File: src/rtl/vram_arbiter_pkg.sv
// vram_arbiter_pkg: shared SRAM constants, default timings and access state encoding
package vram_arbiter_pkg;
  localparam int SRAM_AW = 19;
  localparam int SRAM_DW = 8;
  localparam int DEF_RD_CYCLES = 2;
  localparam int DEF_WR_CYCLES = 2;
  localparam int DEF_MAX_STREAK = 8;
  typedef enum logic [2:0] {
    IDLE     = 3'd0,
    RD       = 3'd1,
    RD_DONE  = 3'd2,
    WR_SETUP = 3'd3,
    WR_PULSE = 3'd4,
    WR_HOLD  = 3'd5
  } state_e;
  function automatic logic is_wr(input state_e s);
    return s inside {WR_SETUP, WR_PULSE, WR_HOLD};
  endfunction
endpackage

File: src/rtl/vram_cycle.sv
// vram_cycle: SRAM access sequencer; one read or write per start with fixed strobe timing
module vram_cycle
  import vram_arbiter_pkg::*;
#(
  parameter int AWIDTH    = SRAM_AW,
  parameter int DWIDTH    = SRAM_DW,
  parameter int RD_CYCLES = DEF_RD_CYCLES,
  parameter int WR_CYCLES = DEF_WR_CYCLES
) (
  input  logic              clk_i,
  input  logic              rst_ni,
  input  logic              start_i,
  input  logic              is_write_i,
  input  logic [AWIDTH-1:0] addr_i,
  input  logic [DWIDTH-1:0] data_i,
  input  logic [DWIDTH-1:0] rd_data_i,
  output logic [2:0]        state_o,
  output logic [AWIDTH-1:0] mem_addr_o,
  output logic [DWIDTH-1:0] mem_data_o,
  output logic              mem_drive_o,
  output logic              mem_we_o,
  output logic              mem_oe_o,
  output logic [DWIDTH-1:0] rd_data_o,
  output logic              rd_done_o,
  output logic              wr_done_o
);
  localparam int MAXC = RD_CYCLES > WR_CYCLES ? RD_CYCLES : WR_CYCLES;
  localparam int CW = $clog2(MAXC + 1);
  state_e            state_q;
  logic [CW-1:0]     cnt_q;
  logic [AWIDTH-1:0] addr_q;
  logic [DWIDTH-1:0] wdata_q, rdata_q;
  logic              drive_q, we_q, oe_q, rd_done_q, wr_done_q;
  assign state_o     = state_q;
  assign mem_addr_o  = addr_q;
  assign mem_data_o  = wdata_q;
  assign mem_drive_o = drive_q;
  assign mem_we_o    = we_q;
  assign mem_oe_o    = oe_q;
  assign rd_data_o   = rdata_q;
  assign rd_done_o   = rd_done_q;
  assign wr_done_o   = wr_done_q;
  // Access FSM: address latched at start and held until the access returns to IDLE
  always_ff @(posedge clk_i or negedge rst_ni) begin
    if (!rst_ni) begin
      state_q   <= IDLE;
      cnt_q     <= '0;
      addr_q    <= '0;
      wdata_q   <= '0;
      rdata_q   <= '0;
      drive_q   <= 1'b0;
      we_q      <= 1'b1;
      oe_q      <= 1'b1;
      rd_done_q <= 1'b0;
      wr_done_q <= 1'b0;
    end else begin
      case (state_q)
        IDLE: if (start_i) begin
          addr_q <= addr_i;
          cnt_q  <= CW'(1);
          if (is_write_i) begin
            wdata_q <= data_i;
            drive_q <= 1'b1;
            state_q <= WR_SETUP;
          end else begin
            oe_q    <= 1'b0;
            state_q <= RD;
          end
        end
        RD: if (cnt_q == CW'(RD_CYCLES)) begin
          rdata_q   <= rd_data_i;
          oe_q      <= 1'b1;
          rd_done_q <= 1'b1;
          state_q   <= RD_DONE;
        end else cnt_q <= cnt_q + 1'b1;
        RD_DONE: begin
          rd_done_q <= 1'b0;
          state_q   <= IDLE;
        end
        WR_SETUP: begin
          we_q    <= 1'b0;
          cnt_q   <= CW'(1);
          state_q <= WR_PULSE;
        end
        WR_PULSE: if (cnt_q == CW'(WR_CYCLES)) begin
          we_q      <= 1'b1;
          wr_done_q <= 1'b1;
          state_q   <= WR_HOLD;
        end else cnt_q <= cnt_q + 1'b1;
        WR_HOLD: begin
          drive_q   <= 1'b0;
          wr_done_q <= 1'b0;
          state_q   <= IDLE;
        end
        default: state_q <= IDLE;
      endcase
    end
  end
endmodule

File: src/rtl/vram_arbiter.sv
// vram_arbiter: display-priority SRAM arbiter with host streak guarantee; VRAM_ARB_STATS_EN adds HostStallCnt
module vram_arbiter
  import vram_arbiter_pkg::*;
#(
  parameter int AWIDTH     = SRAM_AW,
  parameter int DWIDTH     = SRAM_DW,
  parameter int RD_CYCLES  = DEF_RD_CYCLES,
  parameter int WR_CYCLES  = DEF_WR_CYCLES,
  parameter int MAX_STREAK = DEF_MAX_STREAK
) (
  input  logic              MemClk,
  input  logic              RstN,
  input  logic              DispReq,
  input  logic [AWIDTH-1:0] DispAddr,
  output logic [DWIDTH-1:0] DispData,
  output logic              DispRdy,
  input  logic              HostReq,
  input  logic [AWIDTH-1:0] HostAddr,
  input  logic [DWIDTH-1:0] HostData,
  output logic              HostAck,
  output logic [AWIDTH-1:0] MemAddr,
  output logic [DWIDTH-1:0] MemDataOut,
  output logic              MemDataDrive,
  input  logic [DWIDTH-1:0] MemDataIn,
  output logic              MemWE,
  output logic              MemOE
`ifdef VRAM_ARB_STATS_EN
  ,output logic [15:0]      HostStallCnt
`endif
);
  localparam int SW = $clog2(MAX_STREAK + 1);
  logic [2:0]    st;
  logic [SW-1:0] streak_q, streak_d;
  logic          idle, host_sel, disp_sel, start;
  assign idle     = st == IDLE;
  assign host_sel = HostReq && (!DispReq || streak_q == SW'(MAX_STREAK));
  assign disp_sel = DispReq && !host_sel;
  assign start    = idle && (host_sel || disp_sel);
  // Streak only moves on IDLE edges: cleared when host is served or absent, else counts display grants
  always_comb begin
    streak_d = !idle ? streak_q
             : (!HostReq || host_sel) ? '0
             : (streak_q != SW'(MAX_STREAK)) ? streak_q + 1'b1 : streak_q;
  end
  // Streak register
  always_ff @(posedge MemClk or negedge RstN) begin
    if (!RstN) streak_q <= '0;
    else streak_q <= streak_d;
  end
  vram_cycle #(
    .AWIDTH(AWIDTH), .DWIDTH(DWIDTH), .RD_CYCLES(RD_CYCLES), .WR_CYCLES(WR_CYCLES)
  ) u_cycle (
    .clk_i      (MemClk),
    .rst_ni     (RstN),
    .start_i    (start),
    .is_write_i (host_sel),
    .addr_i     (host_sel ? HostAddr : DispAddr),
    .data_i     (HostData),
    .rd_data_i  (MemDataIn),
    .state_o    (st),
    .mem_addr_o (MemAddr),
    .mem_data_o (MemDataOut),
    .mem_drive_o(MemDataDrive),
    .mem_we_o   (MemWE),
    .mem_oe_o   (MemOE),
    .rd_data_o  (DispData),
    .rd_done_o  (DispRdy),
    .wr_done_o  (HostAck)
  );
`ifdef VRAM_ARB_STATS_EN
  logic [15:0] stall_q;
  assign HostStallCnt = stall_q;
  // Saturating count of cycles the host waits outside its own write
  always_ff @(posedge MemClk or negedge RstN) begin
    if (!RstN) stall_q <= '0;
    else if (HostReq && !is_wr(state_e'(st)) && stall_q != 16'hFFFF) stall_q <= stall_q + 1'b1;
  end
`endif
endmodule

File: config.mk
export PLATFORM = asap7
export DESIGN_NAME = vram_arbiter
export DESIGN_NICKNAME = d
export VERILOG_FILES = /design/src/rtl/vram_arbiter_pkg.sv /design/src/rtl/vram_cycle.sv /design/src/rtl/vram_arbiter.sv
export SDC_FILE = /design/constraint.sdc
export NUM_CORES = 1
export LEC_CHECK = 0
export BUFFER_PORTS_ARGS = -buffer_cell BUFx4_ASAP7_75t_R
export CORE_ASPECT_RATIO = 0.7
export CORE_MARGIN = 1.2
export CORE_UTILIZATION = 49
export CORNER = TC
export CTS_BUF_LIST = BUFx8_ASAP7_75t_R
export DETAILED_ROUTE_END_ITERATION = 7
export PLACE_DENSITY_LB_ADDON = 0.2
export SYNTH_ARGS = -nofsm -noshare
export SYNTH_HDL_FRONTEND = slang
export SYNTH_SLANG_ARGS = --single-unit
File: constraint.sdc
# times in ps, capacitances in fF
create_clock -name MemClk -period 230 [get_ports MemClk]
set_input_delay 0 -clock MemClk [delete_from_list [all_inputs] [get_ports MemClk]]
set_output_delay 0 -clock MemClk [all_outputs]
set_load 5 [all_outputs]
File: asap7_excerpts/config.mk
# Excerpt of asap7/config.mk
# A value set with ?= is a default, which the design's own settings replace.
export DONT_USE_CELLS          = *x1p*_ASAP7* *xp*_ASAP7*
export DONT_USE_CELLS          += SDF* ICG*
export MIN_ROUTING_LAYER       ?= M2
export MIN_CLK_ROUTING_LAYER   ?= M4
export MAX_ROUTING_LAYER       ?= M7
File: asap7_excerpts/tech.lef
# Excerpt of asap7/lef/asap7_tech_1x_201209.lef
LAYER M1
  TYPE ROUTING ;
  DIRECTION VERTICAL ;
  PITCH 0.036 ;
  WIDTH 0.018 ;
END M1
LAYER M2
  TYPE ROUTING ;
  DIRECTION HORIZONTAL ;
  WIDTH 0.018 ;
  PITCH 0.045 0.036 ;
END M2
LAYER M3
  TYPE ROUTING ;
  DIRECTION VERTICAL ;
  PITCH 0.036 ;
  WIDTH 0.018 ;
END M3
LAYER M4
  TYPE ROUTING ;
  DIRECTION HORIZONTAL ;
  PITCH 0.048 ;
  WIDTH 0.024 ;
END M4
LAYER M5
  TYPE ROUTING ;
  DIRECTION VERTICAL ;
  PITCH 0.048 ;
  WIDTH 0.024 ;
END M5
LAYER M6
  TYPE ROUTING ;
  DIRECTION HORIZONTAL ;
  PITCH 0.064 ;
  WIDTH 0.032 ;
END M6
LAYER M7
  TYPE ROUTING ;
  DIRECTION VERTICAL ;
  PITCH 0.064 ;
  WIDTH 0.032 ;
  TYPE ROUTING ;
  DIRECTION VERTICAL ;
END M7
# Excerpt of asap7/lef/asap7sc7p5t_28_R_1x_220121a.lef
SITE asap7sc7p5t
  CLASS CORE ;
  SIZE 0.054 BY 0.270 ;
END asap7sc7p5t
File: asap7_excerpts/setRC.tcl
# Excerpt of asap7/setRC.tcl
# Resistance in kohm and capacitance in fF, per um of wire. Final timing uses extracted values instead.
set_layer_rc -layer M2 -resistance 4.62311E-02 -capacitance 1.84542E-01
set_layer_rc -layer M3 -resistance 3.63251E-02 -capacitance 1.53955E-01
set_layer_rc -layer M4 -resistance 2.03083E-02 -capacitance 1.89434E-01
set_layer_rc -layer M5 -resistance 1.93005E-02 -capacitance 1.71593E-01
set_layer_rc -layer M6 -resistance 1.18619E-02 -capacitance 1.76146E-01
set_layer_rc -layer M7 -resistance 1.25311E-02 -capacitance 1.47030E-01
set_wire_rc -signal -resistance 3.23151E-02 -capacitance 1.73323E-01
set_wire_rc -clock -resistance 5.13971E-02 -capacitance 1.44549E-01
File: asap7_excerpts/cells.lib
/* Parts of the Liberty data used for synthesis and timing (excerpt, values as in the source).
   Cells: for some kinds of gate, the type with the most total area after synthesis of run 1. Some
   cells of the worst setup path after synthesis of run 1 are included. Some of that path's arcs
   have their delay table, in full. Where several tables fit an arc's edges, the slowest sets its
   delay; tables that set no delay on this path are left out. Further tables are examples, with
   their first few index points only. Units and nominal conditions, the same in each file, are given
   once. Everything else is left out. */
/* asap7/lib/NLDM/asap7sc7p5t_AO_RVT_TT_nldm_211120.lib.gz */
library (asap7sc7p5t_AO_RVT_TT_nldm_211120) {
  delay_model : table_lookup;
  capacitive_load_unit (1,ff);
  leakage_power_unit : "1pW";
  time_unit : "1ps";
  voltage_unit : "1V";
  input_threshold_pct_fall : 50;
  input_threshold_pct_rise : 50;
  nom_temperature : 25;
  nom_voltage : 0.7;
  output_threshold_pct_fall : 50;
  output_threshold_pct_rise : 50;
  slew_lower_threshold_pct_fall : 10;
  slew_lower_threshold_pct_rise : 10;
  slew_upper_threshold_pct_fall : 90;
  slew_upper_threshold_pct_rise : 90;
  operating_conditions (PVT_0P7V_25C) {
    process : 1;
    temperature : 25;
    voltage : 0.7;
  }
  lu_table_template (delay_template_7x7_x1) {
    variable_1 : input_net_transition;
    variable_2 : total_output_net_capacitance;
  }
  power_lut_template (power_template_7x7_x1) {
    variable_1 : input_transition_time;
    variable_2 : total_output_net_capacitance;
  }
  cell (AOI221x1_ASAP7_75t_R) {
    area : 0.20412;
    leakage_power () {
      value : 109.734;
    }
    pin (Y) {
      direction : output;
      function : "(!A1 * !B1 * !C) + (!A1 * !B2 * !C) + (!A2 * !B1 * !C) + (!A2 * !B2 * !C)";
      max_capacitance : 46.08;
      internal_power () {
        related_pin : "C";
        when : "(!A1 * !A2 * !B1 * !B2)";
        rise_power (power_template_7x7_x1) {
          index_1 ("5, 10, 20");
          index_2 ("0.72, 1.44, 2.88");
          values ( \
            "0.208622, 0.211738, 0.212668", \
            "0.204105, 0.205653, 0.20675", \
            "0.200586, 0.202993, 0.206122" \
          );
        }
      }
    }
    pin (A1) {
      direction : input;
      capacitance : 0.882277;
      rise_capacitance : 0.86557;
      fall_capacitance : 0.882277;
    }
    pin (A2) {
      direction : input;
      capacitance : 0.835462;
      rise_capacitance : 0.826787;
      fall_capacitance : 0.835462;
    }
    pin (B1) {
      direction : input;
      capacitance : 0.88196;
      rise_capacitance : 0.869518;
      fall_capacitance : 0.88196;
    }
    pin (B2) {
      direction : input;
      capacitance : 0.841105;
      rise_capacitance : 0.8349;
      fall_capacitance : 0.841105;
    }
    pin (C) {
      direction : input;
      capacitance : 0.869254;
      rise_capacitance : 0.869254;
      fall_capacitance : 0.868518;
    }
  }
  cell (AOI22x1_ASAP7_75t_R) {
    area : 0.1458;
    pin (Y) {
      direction : output;
      function : "(!A1 * !B1) + (!A1 * !B2) + (!A2 * !B1) + (!A2 * !B2)";
      max_capacitance : 46.08;
      timing () {
        related_pin : "A2";
        timing_sense : negative_unate;
        timing_type : combinational;
        when : "(A1 * !B1 * B2)";
        cell_rise (delay_template_7x7_x1) {
          index_1 ("5, 10, 20, 40, 80, 160, 320");
          index_2 ("0.72, 1.44, 2.88, 5.76, 11.52, 23.04, 46.08");
          values ( \
            "11.3973, 14.3248, 20.0418, 31.2917, 53.6146, 98.1364, 187.098", \
            "12.8441, 15.8025, 21.5058, 32.812, 55.1667, 99.6846, 188.643", \
            "15.9519, 18.8984, 24.661, 35.9569, 58.3573, 102.889, 191.824", \
            "20.5719, 24.5059, 31.2411, 42.7246, 65.1751, 109.65, 198.319", \
            "26.7299, 32.0124, 40.9918, 55.3577, 78.5256, 122.99, 211.499", \
            "35.2731, 42.1857, 54.1904, 73.4535, 103.488, 150.671, 238.938", \
            "47.2682, 56.2948, 71.9605, 97.6858, 137.534, 198.793, 294.836" \
          );
        }
      }
    }
    pin (A1) {
      direction : input;
      capacitance : 1.07125;
      rise_capacitance : 1.07125;
      fall_capacitance : 1.05369;
    }
    pin (A2) {
      direction : input;
      capacitance : 1.20547;
      rise_capacitance : 1.20541;
      fall_capacitance : 1.20547;
    }
    pin (B1) {
      direction : input;
      capacitance : 0.977455;
      rise_capacitance : 0.977455;
      fall_capacitance : 0.976512;
    }
    pin (B2) {
      direction : input;
      capacitance : 1.12135;
      rise_capacitance : 1.10734;
      fall_capacitance : 1.12135;
    }
  }
}
/* asap7/lib/NLDM/asap7sc7p5t_INVBUF_RVT_TT_nldm_220122.lib.gz */
library (asap7sc7p5t_INVBUF_RVT_TT_nldm_211120) {
  cell (INVx1_ASAP7_75t_R) {
    area : 0.04374;
    leakage_power () {
      value : 51.1588;
    }
    pin (Y) {
      direction : output;
      function : "!A";
      max_capacitance : 46.08;
    }
    pin (A) {
      direction : input;
      capacitance : 0.619928;
      rise_capacitance : 0.619928;
      fall_capacitance : 0.619647;
    }
  }
}
/* asap7/lib/NLDM/asap7sc7p5t_SEQ_RVT_TT_nldm_220123.lib */
library (asap7sc7p5t_SEQ_RVT_TT_nldm_220123) {
  lu_table_template (delay_template_7x7) {
    variable_1 : input_net_transition;
    variable_2 : total_output_net_capacitance;
  }
  power_lut_template (passive_power_template_7x1) {
    variable_1 : input_transition_time;
  }
  cell (DFFASRHQNx1_ASAP7_75t_R) {
    area : 0.37908;
    leakage_power () {
      value : 288.555;
    }
    pin (QN) {
      direction : output;
      function : "IQN";
      max_capacitance : 46.08;
      timing () {
        related_pin : "CLK";
        timing_sense : non_unate;
        timing_type : rising_edge;
        cell_rise (delay_template_7x7) {
          index_1 ("5, 10, 20, 40, 80, 160, 320");
          index_2 ("0.72, 1.44, 2.88, 5.76, 11.52, 23.04, 46.08");
          values ( \
            "51.286, 56.4726, 65.0016, 79.1087, 103.387, 149.391, 240.437", \
            "53.0107, 58.1956, 66.7304, 80.8384, 105.117, 151.12, 242.151", \
            "56.3661, 61.5683, 70.0939, 84.197, 108.496, 154.343, 245.679", \
            "61.9452, 67.1315, 75.668, 89.7751, 114.05, 160.054, 251.087", \
            "69.8395, 75.034, 83.5705, 97.6775, 121.97, 167.944, 259.157", \
            "80.5917, 85.7686, 94.3048, 108.414, 132.658, 178.637, 269.669", \
            "94.6007, 99.7828, 108.309, 122.414, 146.703, 192.672, 283.54" \
          );
        }
      }
    }
    pin (CLK) {
      direction : input;
      capacitance : 0.462899;
      rise_capacitance : 0.462899;
      fall_capacitance : 0.461096;
      internal_power () {
        when : "(!D * !RESETN * !SETN * !QN)";
        rise_power (passive_power_template_7x1) {
          index_1 ("5, 10");
          values ( \
            "0.267014, 0.264108" \
          );
        }
      }
    }
    pin (D) {
      direction : input;
      capacitance : 0.561679;
      rise_capacitance : 0.561679;
      fall_capacitance : 0.558755;
    }
    pin (RESETN) {
      direction : input;
      capacitance : 0.73979;
      rise_capacitance : 0.73979;
      fall_capacitance : 0.737324;
    }
    pin (SETN) {
      direction : input;
      capacitance : 1.07945;
      rise_capacitance : 1.07724;
      fall_capacitance : 1.07945;
    }
    ff (IQN,IQNN) {
      clear : "!SETN";
      clocked_on : "CLK";
      next_state : "!D";
      preset : "!RESETN";
    }
  }
}
/* asap7/lib/NLDM/asap7sc7p5t_SIMPLE_RVT_TT_nldm_211120.lib.gz */
library (asap7sc7p5t_SIMPLE_RVT_TT_nldm_211120) {
  cell (AND4x1_ASAP7_75t_R) {
    area : 0.10206;
    leakage_power () {
      value : 92.1278;
    }
    pin (Y) {
      direction : output;
      function : "(A * B * C * D)";
      max_capacitance : 46.08;
    }
    pin (A) {
      direction : input;
      capacitance : 0.59462;
      rise_capacitance : 0.593463;
      fall_capacitance : 0.59462;
    }
    pin (B) {
      direction : input;
      capacitance : 0.552521;
      rise_capacitance : 0.552521;
      fall_capacitance : 0.541169;
    }
    pin (C) {
      direction : input;
      capacitance : 0.549304;
      rise_capacitance : 0.549304;
      fall_capacitance : 0.53609;
    }
    pin (D) {
      direction : input;
      capacitance : 0.567779;
      rise_capacitance : 0.567779;
      fall_capacitance : 0.554802;
    }
  }
}
# After elaboration in Yosys (flattened, before gate mapping)
# Index checks and enable logic that the tools add are counted.
[classes]
addsub = 2
n_eq_ne = 14
multipliers = 0
n_reduce_logical = 29
n_bitwise = 0
n_shift = 0
order_cmp = 0
muxes = 21
n_div = 0
[ops]
columns = ["cell", "n"]
rows = [
  ["19-bit two-way mux", 1],
  ["3-bit one-hot mux with 4 select lines", 1],
  ["2-bit AND reduction", 6],
  ["3-bit AND reduction", 4],
  ["2-bit nonzero test", 6],
  ["1-bit one-hot mux with 2 select lines", 5],
  ["3-bit two-way mux", 3],
  ["4-bit two-way mux", 2],
  ["2-bit != test, second input constant", 4],
  ["3-bit by 2-bit equality test with 1-bit output, second input constant", 2],
  ["3-bit equality test, second input constant", 2],
  ["2-bit two-way mux", 3],
  ["2-bit one-hot mux with 3 select lines", 1],
  ["1-bit two-way mux", 5],
  ["4-bit by 1-bit adder with 4-bit output, second input constant", 1],
  ["4-bit equality test, second input constant", 1],
  ["2-bit by 1-bit != test with 1-bit output, second input constant", 2],
  ["4-bit != test, second input constant", 1],
  ["4-bit AND reduction", 1],
  ["3-bit by 1-bit equality test with 1-bit output, second input constant", 1],
  ["1-bit logical AND", 3],
  ["1-bit zero test", 3],
  ["3-bit zero test", 1],
  ["1-bit logical OR", 3],
  ["4 further kinds", 4],
]
[word_totals]
inputBits = 58
n_memories = 0
latchBits = 0
ff_bits = 49
output_inout_bits = 40
word_cells = 77
mem_bits_rw = 0
romBits = 0

# Longest topological paths before layout
# Gate-level depths: netlist of run 1.
[logic_depth]
ltp_word = 9
mapped_depth = 7
depth_no_buf = 4

# Cells and area by module
# From an unflattened synthesis of run 1, not the netlist that was laid out.
[unflattened]
cells_unflattened = 291
area_unflattened_um2 = 39.089
[modules_own_cells]
columns = ["mod", "cells_per_inst", "area_each_um2", "instances", "seq_area_each_um2"]
rows = [
  ["vram_cycle", 213, 30.633, 1, 17.059],
  ["vram_arbiter", 78, 8.456, 1, 1.516],
]

# Worst setup path before layout of run 1
# No wires, ideal clock.
[synth_timing]
kind = "reg2reg"
startpoint = "register u_cycle.cnt_q[0]"
endpoint = "register u_cycle.oe_q, in the netlist u_cycle.mem_oe_o"
setup_ps = 28.5
stages_incl_launch_ff = 6
synth_period_minus_slack_ps = 238.5
t_required_ps = 201.5
t_arrival_ps = 209.9
path_buffers = 2
path_slack_ps = -8.5
cell_sequence = "DFFASRHQNx1 INVx1 OR5x1 BUFx6f BUFx6f AOI22x1"
[synth_between]
elab_chain_len = 3
[synth_rtl]
columns = ["item", "line_no", "text"]
rows = [
  ["start: declaration", "vram_cycle.sv:30", "logic [CW-1:0] cnt_q;"],
  ["start signal: assignment", "vram_cycle.sv:75", "end else cnt_q <= cnt_q + 1'b1;"],
  ["start signal: assignment", "vram_cycle.sv:89", "end else cnt_q <= cnt_q + 1'b1;"],
  ["2-bit equality test", "vram_cycle.sv:70", "RD: if (cnt_q == CW'(RD_CYCLES)) begin"],
  ["2-bit by 1-bit != test with 1-bit output (no line)", "-", ""],
  ["4-bit AND reduction (no line)", "-", ""],
  ["end signal: assignment", "vram_cycle.sv:53", "oe_q <= 1'b1;"],
  ["end signal: assignment", "vram_cycle.sv:66", "oe_q <= 1'b0;"],
  ["end signal: assignment", "vram_cycle.sv:72", "oe_q <= 1'b1;"],
  ["end: declaration", "vram_cycle.sv:33", "logic drive_q, we_q, oe_q, rd_done_q, wr_done_q;"],
]
# No other way between the ends.
# A chain may end at the register's enable or synchronous reset.

# Worst setup path after layout of run 1
[layout_timing]
startpoint = "register u_cycle.state_q[1], in the netlist u_cycle.state_o[1]"
endpoint = "register u_cycle.rdata_q[2], in the netlist u_cycle.rd_data_o[2]"
[layout_between]
elab_chain_len = 2
[layout_rtl]
columns = ["item", "line_no", "text"]
rows = [
  ["start: declaration", "vram_cycle.sv:29", "state_e state_q;"],
  ["start signal: assignment", "vram_cycle.sv:46", "state_q <= IDLE;"],
  ["start signal: assignment", "vram_cycle.sv:64", "state_q <= WR_SETUP;"],
  ["start signal: assignment", "vram_cycle.sv:67", "state_q <= RD;"],
  ["3-bit by 1-bit equality test with 1-bit output", "vram_cycle.sv:57", "case (state_q)"],
  ["2-bit AND reduction (no line)", "-", ""],
  ["end signal: assignment", "vram_cycle.sv:71", "rdata_q <= rd_data_i;"],
  ["end: declaration", "vram_cycle.sv:32", "logic [DWIDTH-1:0] wdata_q, rdata_q;"],
]
# No other way between the ends.

# Use of the excerpt's cells after synthesis of run 1
[synth_cells_by_type]
columns = ["cell", "n", "area_um2"]
rows = [
  ["DFFASRHQNx1", 49, 18.575],
  ["AOI221x1", 19, 3.878],
  ["INVx1", 69, 3.018],
  ["AND4x1", 29, 2.960],
  ["AOI22x1", 1, 0.146],
  ["other types (30)", 126, 13.428],
  ["total", 293, 42.005],
]

# Slew, load and delay along the worst setup path after synthesis of run 1
# No wires, ideal clock.
[synth_path_start]
kind = "reg2reg"
launch_clk_at_ps = 0.0
[synth_path_arcs]
columns = ["cell", "arc", "edges", "in_slew_ps", "load_fF", "arc_delay_ps"]
rows = [
  ["DFFASRHQNx1", "CLK->QN", "rise->rise", 0.0, 4.43, 70.9],
  ["INVx1", "A->Y", "rise->fall", 52.2, 2.63, 25.9],
  ["OR5x1", "C->Y", "fall->fall", 29.2, 1.20, 51.0],
  ["BUFx6f", "A->Y", "fall->fall", 20.1, 9.71, 26.1],
  ["BUFx6f", "A->Y", "fall->fall", 15.8, 7.24, 23.0],
  ["AOI22x1", "A2->Y", "fall->rise", 13.0, 0.56, 13.1],
]
[synth_path_end]
t_arrival_ps = 209.9
t_required_ps = 201.5
path_slack_ps = -8.5

==> key figures, run 1 <==
Power and ir drop
  • Leak Pwr: 0.04726 uW
  • Maximum vdd drop: ~0.012 V
  • Cell Pwr Density: 27000 nW/um^2

Setup path
  • R2R Setup Slk: -0.7 ps
  • CP Launch Type: register
  • Worst R2R Path Depth: 5
  • CP max stage delay: 78 ps
  • Worst Setup Path Type: register to register
  • WP data arrival: 264 ps
  • Crit-path slowest cell: DFFASRHQNx1
  • Crit-path leading delay family: flip-flops
  • Worst Path Required: between 200 and 300 ps
  • CP max FO: 17
  • Buf/Inv on CP: 2
  • Crit. End Element: register
  • Worst path cell trace: INVx2 -> OR5x1 -> BUFx6f -> NAND2x1 -> OA21x2
  • Worst r2r src: u_cycle.state_o[1]$_DFFE_PN0P_
  • Crit. Startpoint: u_cycle.state_o[1]$_DFFE_PN0P_
  • Worst reg2reg path endpoint: u_cycle.rd_data_o[2]$_DFFE_PN0P_

Placed design
  • GPL Wtd Cong: 0.5502
  • Post-Place Cells: around 500
  • Cell Area, Placed: approximately 56 um^2
  • Port Buffers: 97
  • Post-DP HPWL: 702 um

Clocking
  • CTS tree: built
  • CTS Root Cell: BUFx8
  • CTS clk-pin slew, worst paths: 19 ps
  • Worst skew pair latency: slightly below 50 ps
  • TritonCTS Buffers: 5
  • Clock Tree Buf Depth: 2
  • Clock sink total: 49
  • H-tree depth: 2

Yosys
  • Synth Warn #: 1
  • Mapped Cells: 293
  • Seq/Total Area, Yosys: between 40% and 50%
  • Synth cell types: 35
  • Most area-consuming cells after synthesis: DFFASRHQNx1 44%, AOI221x1 9.2%, INVx1 7.2%
  • Largest area contributor in the netlist: DFFASRHQNx1
  • Top-count cell post-synth: INVx1
  • Post-synthesis register bit count: 49
  • Ys async rst share: 100.0%
  • Mapped Area: ~42 um^2
  • Syn avg cell area: 0.1434 um^2
  • Top FF cell, synth: DFFASRHQNx1
  • Top-area cell type share of the netlist area: roughly 44%
  • Most common library cells after synthesis: 69 x INVx1, 49 x DFFASRHQNx1, 29 x AND4x1

Floorplanning
  • Height of the die: 10.15 um
  • Die footprint: about 140 um^2
  • Num rows: 28
  • Die width: 13.47 um
  • Core Region: approximately 83 um^2
  • Initial Utilization: 50.44%
  • # IOs: just under 100

Min path
  • Hold EP: u_cycle.mem_addr_o[11]$_DFFE_PN0P_
  • Min-Delay Startpoint: DispAddr[11]
  • Hold depth: 4
  • HP Class: input pin to register

Run
  • Max_cap viols: 0

Routing
  • Pre-antenna DRT Iters: 4
  • Routed WL per cell: approximately 1.8 um
  • M2 wire length: between 300 and 400 um
  • DR vias/cell: 6.384
  • Routed wl M4: 120 um
  • Via count: about 3600
  • Residual DRC: 0
  • Post-route antenna net violation count: 0
  • Initial DRC count: between 70 and 80
  • WL M3: a little under 500 um
  • Total Wirelength: ~1000 um

Layout
  • Final nets: approximately 570
  • Diodes inserted: 0
  • Share of layout cells above drive strength 1: a little under half
  • Area grow syn2layout: 47.10%
  • Sequential cell area: ~19 um^2
  • Fillers: 399
  • Post-route cell area: roughly 62 um^2
  • Layout Cells excl Fill: about 570
  • Multi-input logic area: around 18 um^2

STA
  • Max-slew violations: 0
  • Final worst slack: -0.7235 ps
  • Final hold violation count: 0
  • Setup tns final: -1.155 ps
  • Skew final: approximately 2.7 ps
  • Slew of the pin with the lowest slew margin: around 150 ps
  • Unrepaired setup endpoints after global routing: true
  • Worst rel slew slack: between 50% and 60%
  • Minimum clock period: roughly 230 ps
  • Post-route clock period utilization: 100.3%
  • Fmax: 4334 MHz
  • Final setup viols: 3

Global route
  • Vias in the first global route: 3406
  • GRT Total Usage: under 10%
  • First-pass GRT wire length: about 1700 um
  • Global route total overflow: 0
  • Pin count of the biggest net entering global routing: 35

Status
  • Status: complete, but fails checks
  • Failing checks: setup timing
## final cells by class
type	count	share of cell area, %
clock inverter	3	0.3539
sequential	49	30.06
multi-input combinational	153	29.31
clock buffer	5	1.416
timing repair buffer	183	27.70
tie	49	3.469
tap	56	2.643
inverter	70	5.050
## stage by stage
| stage | power [uW] | worst slack, ps | hold WS [ps] | utilization [%] |
|---|---|---|---|---|
| 2_1_floorplan | 1174 | -2.499 | -26.67 | - |
| 3_3_place_gp | 1424 | -6.427 | 18.44 | 66.95 |
| 3_5_place_dp | 1435 | -10.91 | 19.55 | 66.95 |
| 4_1_cts | 1648 | -0.5550 | 0.1008 | 73.63 |
| 5_1_grt | 1727 | -7.426 | 1.481 | 74.19 |
| 6_report | 1669 | -0.7235 | 0.6623 | 74.19 |
## cells by family after synthesis
| group | after synthesis | share of synthesized area, % |
|---|---|---|
| AO/OA/AOI/OAI | 59 | 20.20 |
| buffers and inverters | 92 | 13.64 |
| flip-flops | 49 | 44.22 |
| other | 1 | 0.1041 |
| AND/OR/NAND/NOR | 92 | 21.83 |
## cells in the final DEF (no fill, tap or decap), types with 10 or more instances in the layout
master       instances
OA21x2              10
BUFx4               97
TIEHIx1             49
BUFx2               49
INVx1               67
AOI221x1            19
NAND2x1             14
NOR2x1              20
DFFASRHQNx1         49
AND4x1              29
BUFx3               30
## worst max path at each step
stage / to / slack (ps) / cells after the start
5_1_grt: u_cycle.mem_addr_o[3]$_DFFE_PN0P_ / -7 / 5
4_1_cts: u_cycle.rd_data_o[1]$_DFFE_PN0P_ / -0.6 / 5
3_3_place_gp: u_cycle.mem_addr_o[3]$_DFFE_PN0P_ / -6 / 4
3_5_place_dp: u_cycle.mem_addr_o[3]$_DFFE_PN0P_ / -11 / 4
6_report: u_cycle.rd_data_o[2]$_DFFE_PN0P_ / -0.7 / 5
2_1_floorplan: u_cycle.mem_oe_o$_DFFE_PN1P_ / -2 / 5
## registers in the layout, indices dropped and copies added, names as in the netlist
signal and cells:
streak_q 4, u_cycle.mem_addr_o 19, u_cycle.cnt_q 2, u_cycle.mem_drive_o 1
u_cycle.mem_data_o 8, u_cycle.rd_data_o 8, u_cycle.mem_we_o 1, u_cycle.rd_done_o 1
u_cycle.wr_done_o 1, u_cycle.mem_oe_o 1, u_cycle.state_o 3
## what timing repair did
item                       CTS  global route
cloned                       2             1
pin swaps                    1            10
setup endpoints to repair   30            31
hold buffers                49             0
hold endpoints to repair    67             0
resized for setup            3             4
setup buffers                7             3
## per-layer routing
| layer | up-vias | part of all wire [%] | global-route usage [%] |
|---|---|---|---|
| M1 | 1368 | - | - |
| M2 | 1911 | 36 | 22.10 |
| M3 | 287 | 46 | 18.42 |
| M4 | 60 | 11 | 2.893 |
| M5 | 0 | 5.8 | 2.968 |
| M6 | 0 | 0 | 0 |
| M7 | - | 0 | 0 |
## report_power, final
group | switching (uW) | internal [uW]
clock | 88.4 | 79.8
combinational | 522 | 474
sequential | 82.8 | 421
total | 693 | 975
## worst register-to-register path: stages (launching register included)
cell         delay [ps]
DFFASRHQNx1          78
INVx2                14
OR5x1                51
BUFx6f               28
NAND2x1              21
OA21x2               23
(Power assumes the default switching activity.)
==> run 2, diff against run 1 <==
--- a/config.mk
+++ b/config.mk
@@ -8,7 +8,7 @@
 export BUFFER_PORTS_ARGS = -buffer_cell BUFx4_ASAP7_75t_R
 export CORE_ASPECT_RATIO = 0.7
 export CORE_MARGIN = 1.2
-export CORE_UTILIZATION = 49
+export CORE_UTILIZATION = 58
 export CORNER = TC
 export CTS_BUF_LIST = BUFx8_ASAP7_75t_R
 export DETAILED_ROUTE_END_ITERATION = 7
==> constraint.sdc (replaced) <==
# times in ps, capacitances in fF
create_clock -name MemClk -period 280 [get_ports MemClk]
set_input_delay 0 -clock MemClk [delete_from_list [all_inputs] [get_ports MemClk]]
set_output_delay 0 -clock MemClk [all_outputs]
set_load 5 [all_outputs]
==> run 2 against run 1 <==
  * The flow now finishes without violations
  * Die area fell by 12%
  * Via count down 0.61%
  * Flip-flop and latch count unchanged
  * Register-to-register slack gained 22 ps
  * Largest power group unchanged
==> key figures, run 2 (same netlist as run 1, synthesis figures left out) <==
Status
  • Status: finished clean

Routing
  • DR vias/cell: around 6.7
  • WL M3: roughly 500 um
  • Initial DRC count: between 70 and 80
  • Residual DRC: 0
  • Routed wl M4: 150 um
  • Via count: roughly 3600
  • Routed WL per cell: around 2.0 um
  • Post-route antenna net violation count: 0
  • Total Wirelength: about 1100 um
  • Pre-antenna DRT Iters: 4
  • M2 wire length: about 340 um

STA
  • Slew of the pin with the lowest slew margin: around 210 ps
  • Skew final: between 3 and 4 ps
  • Post-route clock period utilization: around 90%
  • Max-slew violations: 0
  • Final setup viols: 0
  • Final hold violation count: 0
  • Fmax: ~3900 MHz
  • Minimum clock period: about 260 ps
  • Unrepaired setup endpoints after global routing: false
  • Final worst slack: between 20 and 25 ps
  • Setup tns final: 0 ps
  • Worst rel slew slack: 33.43%

Setup path
  • WP data arrival: roughly 290 ps
  • CP max FO: 10
  • Worst Path Required: around 310 ps
  • Worst Setup Path Type: register to register
  • CP Launch Type: register
  • Crit. End Element: register

Global route
  • Global route total overflow: 0
  • Pin count of the biggest net entering global routing: 48
  • GR Util M3: approximately 22%
  • Vias in the first global route: 3385
  • GRT M2 Usage: around a quarter
  • Most Crowded Layer GR: M2
  • First-pass GRT wire length: approximately 1700 um
  • GRT M4 Usage: slightly below 3%
  • GRT Total Usage: ~11%

Clocking
  • H-tree depth: 2
  • CTS tree: built
  • CTS Root Cell: BUFx8
  • Worst skew pair latency: 50 ps
  • Post-cts sizing count: 0
  • Clock Tree Buf Depth: 2
  • TritonCTS Buffers: 5
  • CTS clk-pin slew, worst paths: about 19 ps
  • Clock sink total: 49

Layout
  • Share of layout cells above drive strength 1: 41.86%
  • Max FFs per register: 19
  • Area grow syn2layout: 39.74%
  • Fillers: 265
  • Commonest non-fill, non-tap cell in the layout: BUFx4
  • Most frequent cells in the layout: 97 x BUFx4, 69 x INVx1, 50 x BUFx2
  • Final nets: roughly 540
  • Diodes inserted: 0

Power and ir drop
  • Maximum vdd drop: approximately 0.0094 V
  • Leak Pwr: about 0.042 uW
  • Cell Pwr Density: 22280 nW/um^2

Floorplanning
  • # IOs: a little under 100
  • Num rows: 25
  • Die footprint: 119.7 um^2
  • Initial Utilization: between 60 and 70%
  • Height of the die: about 9.5 um
  • Die width: ~13 um
  • Core Region: around 68 um^2

Placed design
  • Setup WS pre-CTS: ~31 ps
  • Post-DP HPWL: ~700 um
  • GPL Wtd Cong: approximately 0.55
  • Port Buffers: between 90 and 100

Run
  • Max_cap viols: 0

Min path
  • HP Class: input pin to register
-- run 2: through the flow --
step | instances | hold slack [ps] | area [um^2] | total power [uW] | util (%)
floorplan | 341 | -26.67 | 44.10 | 957.9 | -
global placement | 478 | 28.64 | 53.92 | 1135 | 79.10
detailed placement | 478 | 28.95 | 53.92 | 1146 | 79.10
CTS | 535 | 0.02973 | 58.70 | 1299 | 86.12
global route | 535 | 0.3053 | 58.70 | 1347 | 86.12
finish | 535 | 0.2922 | 58.70 | 1308 | 86.12
-- run 2: layout make-up --
| class | instances | area, um^2 | area share [%] |
|---|---|---|---|
| inverter | 70 | 3.076 | 5.241 |
| tie | 49 | 2.143 | 3.651 |
| tap | 50 | 1.458 | 2.484 |
| clock inverter | 1 | 0.08748 | 0.1490 |
| multi-input combinational | 151 | 17.66 | 30.08 |
| clock buffer | 6 | 1.050 | 1.788 |
| sequential | 49 | 18.57 | 31.64 |
| timing repair buffer | 159 | 14.65 | 24.96 |
-- run 2: where the power goes --
group	internal, uW	leakage (uW)	total [uW]	switching (uW)
sequential	346	0.00873	422	75.7
clock	74.8	0.00153	144	69.2
combinational	334	0.0321	742	408
total	755	0.0424	1310	553
-- run 2: timing repair --
item	in CTS	in global routing
hold buffers	50	0
setup buffers	0	0
endpoints found under the hold margin	84	0
-- run 2: layer usage --
| layer | up-vias | share of wire [%] |
|---|---|---|
| M1 | 1312 | - |
| M2 | 1858 | 32 |
| M3 | 365 | 48 |
| M4 | 69 | 14 |
| M5 | 0 | 6.4 |
| M6 | 0 | 0 |
| M7 | - | 0 |
-- run 2: critical path, stage by stage (launching register included) --
cell         delay, ps
DFFASRHQNx1         80
INVx1               32
OA31x2              40
OR3x1               50
AO21x2              37
-- run 2: worst paths after layout --
path,start,to,slack (ps),cells past startpoint
max,streak_q[0]$_DFFE_PN0P_,u_cycle.mem_data_o[6]$_DFFE_PN0P_,21,4
min,DispAddr[9],u_cycle.mem_addr_o[9]$_DFFE_PN0P_,0.3,4
max reg2reg,streak_q[0]$_DFFE_PN0P_,u_cycle.mem_data_o[6]$_DFFE_PN0P_,21,4
min reg2reg,u_cycle.mem_we_o$_DFFE_PN1P_,u_cycle.mem_we_o$_DFFE_PN1P_,57,1
max in group asynchronous,RstN,u_cycle.rd_data_o[7]$_DFFE_PN0P_,175,5
min in group asynchronous,RstN,u_cycle.mem_we_o$_DFFE_PN1P_,12,5
==> run 3, diff against run 2 <==
--- a/config.mk
+++ b/config.mk
@@ -5,7 +5,7 @@
 export SDC_FILE = /design/constraint.sdc
 export NUM_CORES = 1
 export LEC_CHECK = 0
-export BUFFER_PORTS_ARGS = -buffer_cell BUFx4_ASAP7_75t_R
+export BUFFER_PORTS_ARGS = -buffer_cell BUFx2_ASAP7_75t_R
 export CORE_ASPECT_RATIO = 0.7
 export CORE_MARGIN = 1.2
 export CORE_UTILIZATION = 58
==> run 3 against run 2 <==
  * Register-to-register slack lost 15 ps
  * Core utilization up 0.51 points
  * Routed wire length grew 2.1%
  * Design area grew 0.60%
  * Global-route usage decreased by 0.11 points
  * Fmax decreased by 5.5%
  * Total power is essentially flat
  * Sequential share of layout area down 0.19 points
  * Critical endpoint is now u_cycle.mem_addr_o[17]$_DFFE_PN0P_
  * Largest power group unchanged
==> key figures, run 3 (same netlist as run 1, synthesis figures left out) <==
STA
  • Fmax: 3650 MHz
  • Worst rel slew slack: 61.22%
  • Skew final: just over 3 ps
  • Final setup viols: 0
  • Unrepaired setup endpoints after global routing: false
  • Setup tns final: 0 ps
  • Minimum clock period: 274.0 ps
  • Max-slew violations: 0
  • Slew of the pin with the lowest slew margin: around 120 ps
  • Post-route clock period utilization: roughly 98%
  • Final hold violation count: 0

Floorplanning
  • # IOs: a little under 100
  • Core Region: about 68 um^2
  • Initial Utilization: about three fifths
  • Die footprint: around 120 um^2
  • Num rows: 25
  • Height of the die: around 9.5 um
  • Die width: roughly 13 um

Global route
  • Vias in the first global route: roughly 3500
  • GRT M4 Usage: slightly below 3%
  • GRT M2 Usage: between 20% and 30%
  • Most Crowded Layer GR: M2
  • First-pass GRT wire length: around 1700 um
  • Global route total overflow: 0
  • GRT Total Usage: 10.88%
  • GR Util M3: 21.97%
  • Pin count of the biggest net entering global routing: 39

Clocking
  • Worst skew pair latency: a little under 50 ps
  • Clock Tree Buf Depth: 2
  • CTS tree: built
  • TritonCTS Buffers: 5
  • CTS Root Cell: BUFx8
  • H-tree depth: 2
  • Post-cts sizing count: 0
  • Clock sink total: 49
  • CTS clk-pin slew, worst paths: about 19 ps

Routing
  • Routed WL per cell: approximately 1.9 um
  • Post-route antenna net violation count: 0
  • Total Wirelength: approximately 1100 um
  • Residual DRC: 0
  • Via count: 3775
  • Initial DRC count: slightly above 80
  • DR vias/cell: around 6.5
  • Pre-antenna DRT Iters: 4

Layout
  • Share of layout cells above drive strength 1: roughly 47%
  • Area grow syn2layout: 40.58%
  • Max FFs per register: 19
  • Diodes inserted: 0
  • Most frequent cells in the layout: 184 x BUFx2, 70 x INVx1, 49 x DFFASRHQNx1, 49 x TIEHIx1, 29 x AND4x1
  • Final nets: 586
  • Commonest non-fill, non-tap cell in the layout: BUFx2

Power and ir drop
  • Leak Pwr: between 0.04 and 0.05 uW
  • Cell Pwr Density: 22140 nW/um^2
  • Power consumption: about 1300 uW
  • Maximum vdd drop: 0.009268 V

Min path
  • Hold depth: 4
  • Min-Delay Startpoint: HostData[0]
  • HP Class: input pin to register

Run
  • Max_cap viols: 0

Setup path
  • Crit. End Element: register
  • WP data arrival: roughly 320 ps
  • Worst Setup Path Type: register to register
  • Worst R2R Path Depth: 6
  • CP Launch Type: register
  • Crit. Startpoint: streak_q[3]$_DFFE_PN0P_
  • Worst r2r src: streak_q[3]$_DFFE_PN0P_
  • CP max FO: 15
  • Worst Path Required: 325 ps

Placed design
  • Port Buffers: a little under 100
  • Post-DP HPWL: 695.3 um
  • GPL Wtd Cong: 0.5703

Status
  • Status: finished clean
==> run 3: cell count changes in the layout (fill, tap and decap cells not counted) <==
cell | before | now
BUFx2 | 50 | 184
BUFx4 | 97 | 0
BUFx3 | 11 | 16
BUFx8 | 6 | 5
INVx1 | 69 | 70
INVx3 | 0 | 1
INVx4 | 1 | 0
INVx5 | 0 | 1
OR2x2 | 1 | 2
==> run 3: critical path, cell delays in order (launching register included) <==
cell,delay (ps)
DFFASRHQNx1,77
INVx1,25
AO31x2,50
BUFx6f,34
AND4x1,36
AOI221x1,17
BUFx2,28
==> run 3: stage by stage <==
| step | area [um^2] | utilization [%] | hold slack (ps) | instances | worst slack (ps) |
|---|---|---|---|---|---|
| global route | 59.05 | 86.63 | 1.805 | 579 | 4.213 |
| finish | 59.05 | 86.63 | 1.669 | 579 | 6.009 |
| floorplan | 44.10 | - | -26.67 | 341 | 41.54 |
| CTS | 58.61 | 85.99 | 2.215 | 574 | 10.32 |
| detailed placement | 51.18 | 75.08 | 27.62 | 479 | 27.45 |
| global placement | 51.18 | 75.08 | 27.26 | 479 | 29.34 |
==> run 3: path summary, 6_finish.rpt <==
kind / to / slack, ps
setup / recovery: u_cycle.mem_addr_o[17]$_DFFE_PN0P_ / 6
hold / removal: u_cycle.mem_data_o[0]$_DFFE_PN0P_ / 2
setup reg to reg: u_cycle.mem_addr_o[17]$_DFFE_PN0P_ / 6
hold reg to reg: u_cycle.mem_we_o$_DFFE_PN1P_ / 56
max in group asynchronous: u_cycle.rd_data_o[7]$_DFFE_PN0P_ / 212
min in group asynchronous: u_cycle.mem_we_o$_DFFE_PN1P_ / 12
==> run 3: area by class of cell <==
cell class | count | area, um^2
clock buffers | 5 | 0.8748
clock inverters | 3 | 0.2187
fillers | 276 | 9.113
inverters | 70 | 3.076
multi-input cells | 152 | 17.74
flip-flops and latches | 49 | 18.57
well taps | 50 | 1.458
tie cells | 49 | 2.143
repair buffers | 201 | 14.96
==> run 3: what timing repair did <==
item                       4_1_cts  5_1_grt
setup buffers                    0        4
hold endpoints to repair        66        0
setup endpoints to repair        0       10
hold buffers                    87        0
==> run 3: power by group <==
group          internal, uW  switching (uW)  leakage [uW]
Clock                  65.5            71.1       0.00142
Sequential              346            73.5       0.00873
Combinational           323             428        0.0303
Total                   735             573        0.0405
==> run 3: per-layer routing <==
metal  up-vias  routed length (um)
M1        1400                   -
M2        1954                 354
M3         359                 539
M4          62                 149
M5           0                  57
M6           0                   0
M7           -                   0
